## src/rtl/core_pkg.sv

```systemverilog
// Shared pipeline-control types and constants for the hazard controller.
package core_pkg;

  // Default width of the stall-cycle counter.
  localparam int CNT_W_DEFAULT = 16;

  // MDU sequencing state: RUN lets the pipeline flow; MDU_WAIT holds it for a mul/div.
  typedef enum logic {
    RUN      = 1'b0,
    MDU_WAIT = 1'b1
  } hazard_state_t;

endpackage

```

## src/rtl/sat_counter.sv

```systemverilog
// Saturating up-counter: counts enabled cycles and holds at all-ones.
module sat_counter #(
  parameter int W = 16
) (
  input  logic         clk,
  input  logic         arst_n,
  input  logic         en_i,
  output logic [W-1:0] count_o
);

  logic [W-1:0] count_q;
  logic [W-1:0] count_d;

  // Next count: advance only while enabled and not already at the ceiling.
  always_comb begin
    count_d = count_q;
    if (en_i && (count_q != {W{1'b1}})) begin
      count_d = count_q + {{(W-1){1'b0}}, 1'b1};
    end
  end

  // Count register, cleared asynchronously.
  always_ff @(posedge clk or negedge arst_n) begin
    if (!arst_n) begin
      count_q <= '0;
    end else begin
      count_q <= count_d;
    end
  end

  assign count_o = count_q;

endmodule

```

## src/rtl/hazard_ctrl.sv

```systemverilog
// Pipeline hazard controller: data-memory wait, multi-cycle MDU sequencing,
// taken-branch flush and load-use interlock, resolved in that priority order.
//
// MDU protocol: mdu_start is a single-cycle launch pulse issued from RUN;
// mdu_done is a single-cycle completion pulse. A pulse landing while the
// pipeline is frozen by a memory wait is remembered in done_q so it is
// never lost. state_dbg exposes the FSM (1 = MDU_WAIT).
module hazard_ctrl
  import core_pkg::*;
#(
  parameter int CNT_W = CNT_W_DEFAULT
) (
  input  logic             clk,
  input  logic             arst_n,
  input  logic [4:0]       rs1_id,
  input  logic [4:0]       rs2_id,
  input  logic             rs1_used_id,
  input  logic             rs2_used_id,
  input  logic [4:0]       rd_ex,
  input  logic             load_ex,
  input  logic             br_taken_ex,
  input  logic             mdu_req_ex,
  input  logic             mdu_done,
  input  logic             dmem_req_mem,
  input  logic             dmem_ready,
  output logic             stall_if,
  output logic             stall_id,
  output logic             stall_ex,
  output logic             stall_mem,
  output logic             flush_id,
  output logic             bubble_ex,
  output logic             bubble_mem,
  output logic             bubble_wb,
  output logic             mdu_start,
  output logic [CNT_W-1:0] stall_cnt,
  output logic             state_dbg
);

  hazard_state_t state_q, state_d;
  logic          done_q, done_d;

  logic mem_wait;
  logic load_use;
  logic done_obs;

  assign mem_wait = dmem_req_mem && !dmem_ready;
  assign load_use = load_ex && (rd_ex != 5'd0) &&
                    ((rs1_used_id && (rs1_id == rd_ex)) ||
                     (rs2_used_id && (rs2_id == rd_ex)));
  assign done_obs = mdu_done || done_q;

  // Next state and all pipeline-control outputs; everything is forced low in reset.
  always_comb begin
    state_d    = state_q;
    done_d     = done_q;
    stall_if   = 1'b0;
    stall_id   = 1'b0;
    stall_ex   = 1'b0;
    stall_mem  = 1'b0;
    flush_id   = 1'b0;
    bubble_ex  = 1'b0;
    bubble_mem = 1'b0;
    bubble_wb  = 1'b0;
    mdu_start  = 1'b0;
    if (arst_n) begin
      if (mem_wait) begin
        // Whole pipeline frozen; only capture an MDU completion for later.
        stall_if  = 1'b1;
        stall_id  = 1'b1;
        stall_ex  = 1'b1;
        stall_mem = 1'b1;
        bubble_wb = 1'b1;
        if ((state_q == MDU_WAIT) && mdu_done) begin
          done_d = 1'b1;
        end
      end else begin
        unique case (state_q)
          RUN: begin
            if (mdu_req_ex) begin
              // Launch takes precedence over a branch resolving in the same slot.
              mdu_start  = 1'b1;
              stall_if   = 1'b1;
              stall_id   = 1'b1;
              stall_ex   = 1'b1;
              bubble_mem = 1'b1;
              state_d    = MDU_WAIT;
            end else if (br_taken_ex) begin
              // Wrong-path instruction in ID is discarded, so its load-use is moot.
              flush_id  = 1'b1;
              bubble_ex = 1'b1;
            end else if (load_use) begin
              stall_if  = 1'b1;
              stall_id  = 1'b1;
              bubble_ex = 1'b1;
            end
          end
          MDU_WAIT: begin
            if (done_obs) begin
              state_d = RUN;
              done_d  = 1'b0;
            end else begin
              stall_if   = 1'b1;
              stall_id   = 1'b1;
              stall_ex   = 1'b1;
              bubble_mem = 1'b1;
            end
          end
          default: begin
            state_d = RUN;
            done_d  = 1'b0;
          end
        endcase
      end
    end
  end

  // FSM state and sticky MDU-done flag.
  always_ff @(posedge clk or negedge arst_n) begin
    if (!arst_n) begin
      state_q <= RUN;
      done_q  <= 1'b0;
    end else begin
      state_q <= state_d;
      done_q  <= done_d;
    end
  end

  assign state_dbg = (state_q == MDU_WAIT);

  sat_counter #(
    .W (CNT_W)
  ) u_stall_cnt (
    .clk     (clk),
    .arst_n  (arst_n),
    .en_i    (stall_if),
    .count_o (stall_cnt)
  );

endmodule

```

## config.mk

```make
export PLATFORM = asap7
export DESIGN_NAME = hazard_ctrl
export DESIGN_NICKNAME = d
export VERILOG_FILES = /design/src/rtl/core_pkg.sv /design/src/rtl/sat_counter.sv /design/src/rtl/hazard_ctrl.sv
export SDC_FILE = /design/constraint.sdc
export NUM_CORES = 1
export LEC_CHECK = 0
export ABC_AREA = 1
export BUFFER_PORTS_ARGS = -buffer_cell BUFx2_ASAP7_75t_R
export CAP_MARGIN = 20
export CORE_ASPECT_RATIO = 0.6
export CORE_UTILIZATION = 50
export CORNER = TC
export DETAILED_ROUTE_END_ITERATION = 12
export PLACE_DENSITY = 0.77
export SETUP_SLACK_MARGIN = 40.0
export SYNTH_ARGS = -nofsm -noshare
export SYNTH_HDL_FRONTEND = slang
export SYNTH_SLANG_ARGS = --single-unit
```

## constraint.sdc

```tcl
# times in ps, capacitances in fF
create_clock -name clk -period 400 [get_ports clk]
set_input_delay 20 -clock clk [delete_from_list [all_inputs] [get_ports clk]]
set_output_delay 20 -clock clk [all_outputs]
set_load 0.5 [all_outputs]
```

==> impl_metrics.yaml, run 1 <==
setup_path:
  critPathCapture: "u_stall_cnt.count_o[4]"
  max_stage_delay_ps: 76
  critPathLaunch: "state_dbg"
  r2r-start: "state_dbg"
  r2r_cells: 7
  cp-start-kind: "flop"
  critPathArrivalTime_ps: 354
  cp_slowest_cell: "DFFASRHQNx1"
  crit_type: "flop to flop"
  regToRegSetupSlack_ps: 75
  worstPathMaxFanout: 10
  worstPathCellList: "AND2x2 > AO21x1 > AO21x1 > AOI21x1 > BUFx3 > OAI21x1 > OAI21x1"
  cp.required_ps: 429
  r2r-end: "u_stall_cnt.count_o[4]"
  crit_path_end_kind: "flop"
finish:
  fill_cells: 264
  fin_nets: 274
  syn2layout_area_growth_pct: 22.5
  antennaDiodeCount: 0
  drive_above_1_share_pct: 38.1
sta:
  finalHoldViolCount: 0
  worst_slew_pin_slew_ps: 124
  fin_crit_ps: 325
  skew_ps: 3.96
  max_freq_mhz: 3080
  slew_headroom_pct: 61.3
  finalSetupViolCount: 0
  slew_violations: 0
  rsz0062_at_grt: "false"
  setup_tns_ps: 0
  finalCritPeriodShare_pct: 81.2
pwr:
  powerDensity_mw_per_mm2: 5650
  p_total_uw: 166
  peakVddDrop_uv: 2660
  p_leak_uw: 0.0213
global_route:
  grt_pass1_vias: 1641
  grt_pass1_wl_um: 762
  grt_remaining_overflow: 0
  globalRouteTotalUtil_pct: 7.41
  grt_max_degree: 17
hold_path:
  hold_path_class: "input port to async pin"
synth:
  syn-cell-area_um2: 23.9
  syn_area_per_cell_um2: 0.134
  synthTopCellsByArea: "DFFASRHQNx1, OAI21x1, XOR2x2"
  synth_cell_types: 30
  yosys_warnings: 1
  synth_top_area_share_pct: 28.5
  syn-instance-count: 178
  ys_seq_area_share_pct: 28.5
  yosysTopAreaCell: "DFFASRHQNx1"
  synth-seq-cells: 18
route:
  num_vias: 1777
  drtIter0Drc: 44
  post_drt_wl_per_cell_um: 1.62
  postRouteAntennaNets: 0
  viasPerCell: 6.24
  wirelength_um: 461
  drtPass1Iterations: 3
  drc: 0
clocking:
  numCtsBuffers: 3
  clk_latency_ps: 46
  cts_sinks: 18
  cts.clk_slew.worst_paths_ps: 30
  htree_levels: 1
  cts_tree: "built"
  cts-root-buf: "BUFx2"
  cts.path.max_buffers: 2
  cts.repair.resized: 0
placed_design:
  place_congestion: 0.526
  numPortBuffers: 50
  post-dp-hpwl_um: 388
floorplanning:
  die_x_um: 10.9
  die_area_um2: 80.5
  core_area_um2: 45.4
  num_io_pins: 51
  start_util_pct: 52.7
  die_y_um: 7.36
  rows: 19
job:
  cap_violations: 0
outcome:
  outcome: "finished clean"
-- cell usage after synthesis --
cell type     n
AND3x4        1
OR4x2         1
AO31x2        1
BUFx2         2
NOR2x2        1
TIEHIx1       1
BUFx6f        1
NOR3x1        5
DFFASRHQNx1  18
BUFx12f       1
AOI21x1       8
NOR2x1       19
NAND2x1       3
INVx4         1
XNOR2x2       1
XOR2x2       19
BUFx3         2
XOR2x1        1
OAI21x1      29
NAND3x1       5
AND2x2        4
AO32x1        1
OR3x1         3
AND3x1        7
INVx2         3
INVx1        31
NOR3x2        2
NAND2x2       1
AO21x1        5
NAND3x2       1
-- cell families (layout without fill, tap and decap cells) --
group                  Yosys count  after routing  synth area share (%)
flip-flops                      18             18                  28.5
other                            1             18                 0.183
AND/OR/NAND/NOR                 53             53                  26.1
buffers and inverters           41             93                  9.81
AO/OA/AOI/OAI                   44             44                  21.3
XOR/XNOR                        21             21                  14.1
-- cells in the final DEF, fill, tap and decap left out, types with 4 or more instances in the layout --
| cell type | Yosys | routed |
|---|---|---|
| NOR3x1 | 5 | 5 |
| AND2x2 | 4 | 4 |
| BUFx2 | 2 | 56 |
| XOR2x2 | 19 | 19 |
| DFFASRHQNx1 | 18 | 18 |
| AOI21x1 | 8 | 8 |
| OAI21x1 | 29 | 29 |
| NOR2x1 | 19 | 19 |
| AO21x1 | 5 | 5 |
| AND3x1 | 7 | 7 |
| NAND3x1 | 5 | 5 |
| TIEHIx1 | 1 | 18 |
| INVx1 | 31 | 31 |
-- where the power goes --
| part | total (uW) | switching, uW | internal, uW |
|---|---|---|---|
| Clock | 24.1 | 16.2 | 7.85 |
| Sequential | 57.6 | 10.8 | 46.8 |
| Combinational | 84.1 | 44.8 | 39.2 |
-- worst max-delay path: cells and delay by family (launching register included) --
kind / cells / cell delay, ps
compound gates: 5 / 151
simple gates: 1 / 32
flops: 1 / 76
buf+inv: 1 / 47
-- flip-flops by register name (all words and copies together), names as in the netlist --
register and cells:
state_dbg 1, done_q 1, u_stall_cnt.count_o 16
-- through the flow --
step	util (%)	std cells	hold WS (ps)	area, um2	setup slack, ps
3_3_place_gp	63.6	279	19.6	28.9	82.3
5_1_grt	64.5	285	7.54	29.3	63.8
3_5_place_dp	63.6	279	19.8	28.9	74.7
6_report	64.5	285	5.16	29.3	75.0
2_1_floorplan	-	195	-1.16	24.7	105
4_1_cts	64.5	285	5.51	29.3	75.8
-- metal layers --
metal	vias to the layer above	wire, um	global-route usage, %
M7	-	0	0
M6	0	0	0
M5	0	22	1.52
M4	41	52	3.51
M3	130	195	12.4
M2	926	190	18.8
M1	680	-	-
-- worst min path at each step --
stage	slack (ps)	startpoint	depth (start not counted)	endpoint
2_1_floorplan	-1	arst_n	0	done_q
3_3_place_gp	20	arst_n	1	done_q
3_5_place_dp	20	arst_n	1	done_q
4_1_cts	6	arst_n	3	done_q
5_1_grt	8	arst_n	3	done_q
6_report	5	arst_n	3	done_q
-- layout make-up --
cell class	count	area, um2	area share, %
Tie cell	18	0.787	2.69
Sequential cell	18	6.82	23.3
Timing Repair Buffer	55	4.04	13.8
Inverter	35	1.62	5.52
Clock buffer	3	0.219	0.746
Tap cell	38	1.11	3.78
Multi-Input combinational cell	118	14.7	50.2
-- timing repair --
| item | CTS | global route |
|---|---|---|
| endpoints found under the hold margin | 3 | 0 |
| hold buffers | 3 | 0 |
| endpoints found under the setup margin | 0 | 0 |
| setup buffers | 0 | 0 |
(Power assumes the default switching activity.)
==> inputs of run 2 (changes only) <==
--- a/config.mk
+++ b/config.mk
@@ -5,11 +5,11 @@
 export SDC_FILE = /design/constraint.sdc
 export NUM_CORES = 1
 export LEC_CHECK = 0
-export ABC_AREA = 1
+export ABC_AREA = 0
 export BUFFER_PORTS_ARGS = -buffer_cell BUFx2_ASAP7_75t_R
 export CAP_MARGIN = 20
 export CORE_ASPECT_RATIO = 0.6
-export CORE_UTILIZATION = 50
+export CORE_UTILIZATION = 45
 export CORNER = TC
 export DETAILED_ROUTE_END_ITERATION = 12
 export PLACE_DENSITY = 0.77
==> constraint.sdc (replaced) <==
# times in ps, capacitances in fF
create_clock -name clk -period 270 [get_ports clk]
set_input_delay 13.5 -clock clk [delete_from_list [all_inputs] [get_ports clk]]
set_output_delay 13.5 -clock clk [all_outputs]
set_load 0.5 [all_outputs]
==> run 2 against run 1 <==
Effect of this change: the run now ends with setup timing unresolved; sequential power grew to 2.5 times the previous value; maximum frequency up 10%; sequential share of layout area increased by 3.1 points; design area shrank 12%; non-clock buffer count rose by 23; synthesized cell count is 29% lower; count of clock-buffer cells in the layout rose by 1.
==> impl_metrics.yaml, run 2 <==
outcome:
  outcome: "finished, violations left"
  violations: "setup timing"
synth:
  syn-cell-area_um2: 17.8
  synthTopCellsByArea: "DFFASRHQNx1, XNOR2x2, INVx1"
  synth_common_cells: "INVx1, DFFASRHQNx1, XNOR2x2"
  syn_area_per_cell_um2: 0.140
  synthArstFlopShare_pct: 100
  yosysTopAreaCell: "DFFASRHQNx1"
  ys_seq_area_share_pct: 38.4
  synth-seq-cells: 18
  syn-instance-count: 127
  ys.flop_type: "DFFASRHQNx1"
  synth_top_area_share_pct: 38.4
  yosys_warnings: 1
  synth_cell_types: 30
  synth_most_common_cell: "INVx1"
route:
  wl_m3_um: 191
  postRouteAntennaNets: 0
  drtPass1Iterations: 3
  wirelength_um: 407
  viasPerCell: 5.73
  wl_m2_um: 139
  post_drt_wl_per_cell_um: 1.59
  drc: 0
  num_vias: 1468
  wl_m4_um: 43
  drtIter0Drc: 24
setup_path:
  regToRegSetupSlack_ps: -25
  worstPathCellList: "OR4x1 > OR4x1 > OR3x1 > AO22x2 > AND4x2 > XNOR2x2"
  critPathLaunch: "u_stall_cnt.count_o[0]"
  critPathCapture: "u_stall_cnt.count_o[10]"
  crit_family: "simple AND/OR/NAND/NOR gates"
  critical_path_depth: 6
  worstPathMaxFanout: 6
  r2r-start: "u_stall_cnt.count_o[0]"
  crit_path_end_kind: "flop"
  cp-start-kind: "flop"
  cp_slowest_cell: "DFFASRHQNx1"
  critPathArrivalTime_ps: 330
  crit_type: "flop to flop"
  r2r_cells: 6
  cp.required_ps: 304
  crit_buf_inv: 0
  r2r-end: "u_stall_cnt.count_o[10]"
  max_stage_delay_ps: 66
  crit_top_cell: "OR4x1"
sta:
  fin_crit_ps: 295
  max_freq_mhz: 3390
  finalHoldViolCount: 0
  finalCritPeriodShare_pct: 109
  finalSetupViolCount: 16
  layout_setup_ws_ps: -25.3
  skew_ps: 4.06
  slew_violations: 0
  rsz0062_at_grt: "true"
  worst_slew_pin_slew_ps: 72.6
  slew_headroom_pct: 77.3
job:
  cap_violations: 0
finish:
  fin_area_um2: 25.9
  antennaDiodeCount: 0
  final_common_cell: "BUFx2"
  multi_input_area_um2: 9.48
  drive_above_1_share_pct: 53.6
  syn2layout_area_growth_pct: 45.7
  seq_area_um2: 6.82
  fin_nets: 248
  final_cell_mix: "BUFx2, BUFx3, INVx1, DFFASRHQNx1, TIEHIx1"
  fill_cells: 179
  largest_reg_flops: 16
clocking:
  clk_latency_ps: 46
  htree_levels: 1
  numCtsBuffers: 3
  cts-root-buf: "BUFx2"
  cts.clk_slew.worst_paths_ps: 33
  cts_tree: "built"
  cts.path.max_buffers: 2
  cts_sinks: 18
global_route:
  top_usage_layer: "M2"
  use_m3_pct: 14.2
  grt_pass1_vias: 1505
  grt_use_m4_pct: 3.27
  grt_remaining_overflow: 0
  globalRouteTotalUtil_pct: 7.37
  grt_max_degree: 27
  gr-usage-m2_pct: 15.5
  grt_pass1_wl_um: 654
placed_design:
  place_congestion: 0.551
  post-dp-hpwl_um: 338
  placed_area_um2: 24.3
  numPortBuffers: 50
  place_ws_ps: -35.8
floorplanning:
  die_x_um: 10.1
  die_y_um: 6.87
  rows: 17
  num_io_pins: 51
  die_area_um2: 69.4
  core_area_um2: 36.9
  start_util_pct: 48.1
pwr:
  peakVddDrop_uv: 5860
  switching_share_pct: 34.4
  comb_power_share_pct: 55.6
  p_switching_uw: 150
  p_total_uw: 435
  p_leak_uw: 0.0209
  seq_power_share_pct: 33.1
  clock_power_share_pct: 11.3
  internal-power_uw: 285
  powerDensity_mw_per_mm2: 16800
hold_path:
  hold_path_class: "input port to async pin"
-- run 2: cell count changes after synthesis, moves of 5 or more --
cell / previous run / this run
INVx1: 31 / 24
NOR2x1: 19 / 7
NOR3x1: 5 / 0
OAI21x1: 29 / 0
XNOR2x1: 0 / 6
XNOR2x2: 1 / 15
XOR2x2: 19 / 0
-- run 2: how the worst min path moves through the flow --
stage / start / end / slack, ps / cells past startpoint
after detailed placement: arst_n / u_stall_cnt.count_o[8] / 46 / 2
final: arst_n / u_stall_cnt.count_o[13] / 4 / 3
after floorplan: arst_n / done_q / -8 / 0
after CTS: arst_n / u_stall_cnt.count_o[8] / 6 / 3
after global routing: arst_n / u_stall_cnt.count_o[13] / 5 / 3
after global placement: arst_n / u_stall_cnt.count_o[7] / 45 / 2
-- run 2: final cells by class --
type	instances	area share [%]
clock buffers	4	1.52
inverters	26	4.51
multi-input cells	78	36.6
flip-flops and latches	18	26.4
well taps	34	3.83
tie cells	18	3.04
repair buffers	78	24.1
-- run 2: kinds of logic after synthesis --
logic type	after synthesis	share of synthesized area, %
buffers and inverters	31	9.11
DFF	18	38.4
AOI/OAI and AO/OA	15	10.2
and+or+nand+nor	41	22.6
other	1	0.246
xor gates and xnor gates	21	19.5
-- run 2: what timing repair did --
item,in CTS,in global routing
hold endpoints to repair,18,0
cloned,1,0
pin swaps,9,3
hold buffers,1,0
resized for setup,6,3
setup endpoints to repair,21,23
setup buffers,5,4
-- run 2: metrics by stage --
| stage | setup TNS, ps | utilization (%) | hold WS, ps | std cells |
|---|---|---|---|---|
| floorplan | -297 | - | -7.66 | 144 |
| detailed placement | -329 | 65.7 | 45.8 | 241 |
| finish | -277 | 70.1 | 3.95 | 256 |
| CTS | -253 | 68.9 | 5.82 | 252 |
| global placement | -233 | 65.7 | 45.1 | 241 |
| global route | -392 | 70.1 | 4.94 | 256 |
-- run 2: power by group through the flow --
stage	Combinational (uW)	Sequential [uW]	Clock, uW
5_1_grt	254	146	51.7
2_1_floorplan	108	160	0
4_1_cts	234	144	49.2
3_5_place_dp	226	147	0
6_report	242	144	49.2
3_3_place_gp	222	146	0
-- run 2: per-layer routing --
layer / vias to the layer above / part of all wire, %
M5: 0 / 7.9
M1: 575 / -
M6: 0 / 0
M7: - / 0
M2: 739 / 34
M3: 105 / 47
M4: 49 / 11
-- run 2: worst register-to-register path, stage by stage, from the launching register on --
cell and delay [ps]:
DFFASRHQNx1 66, OR4x1 47, OR4x1 49, OR3x1 36
AO22x2 36, AND4x2 22, XNOR2x2 28
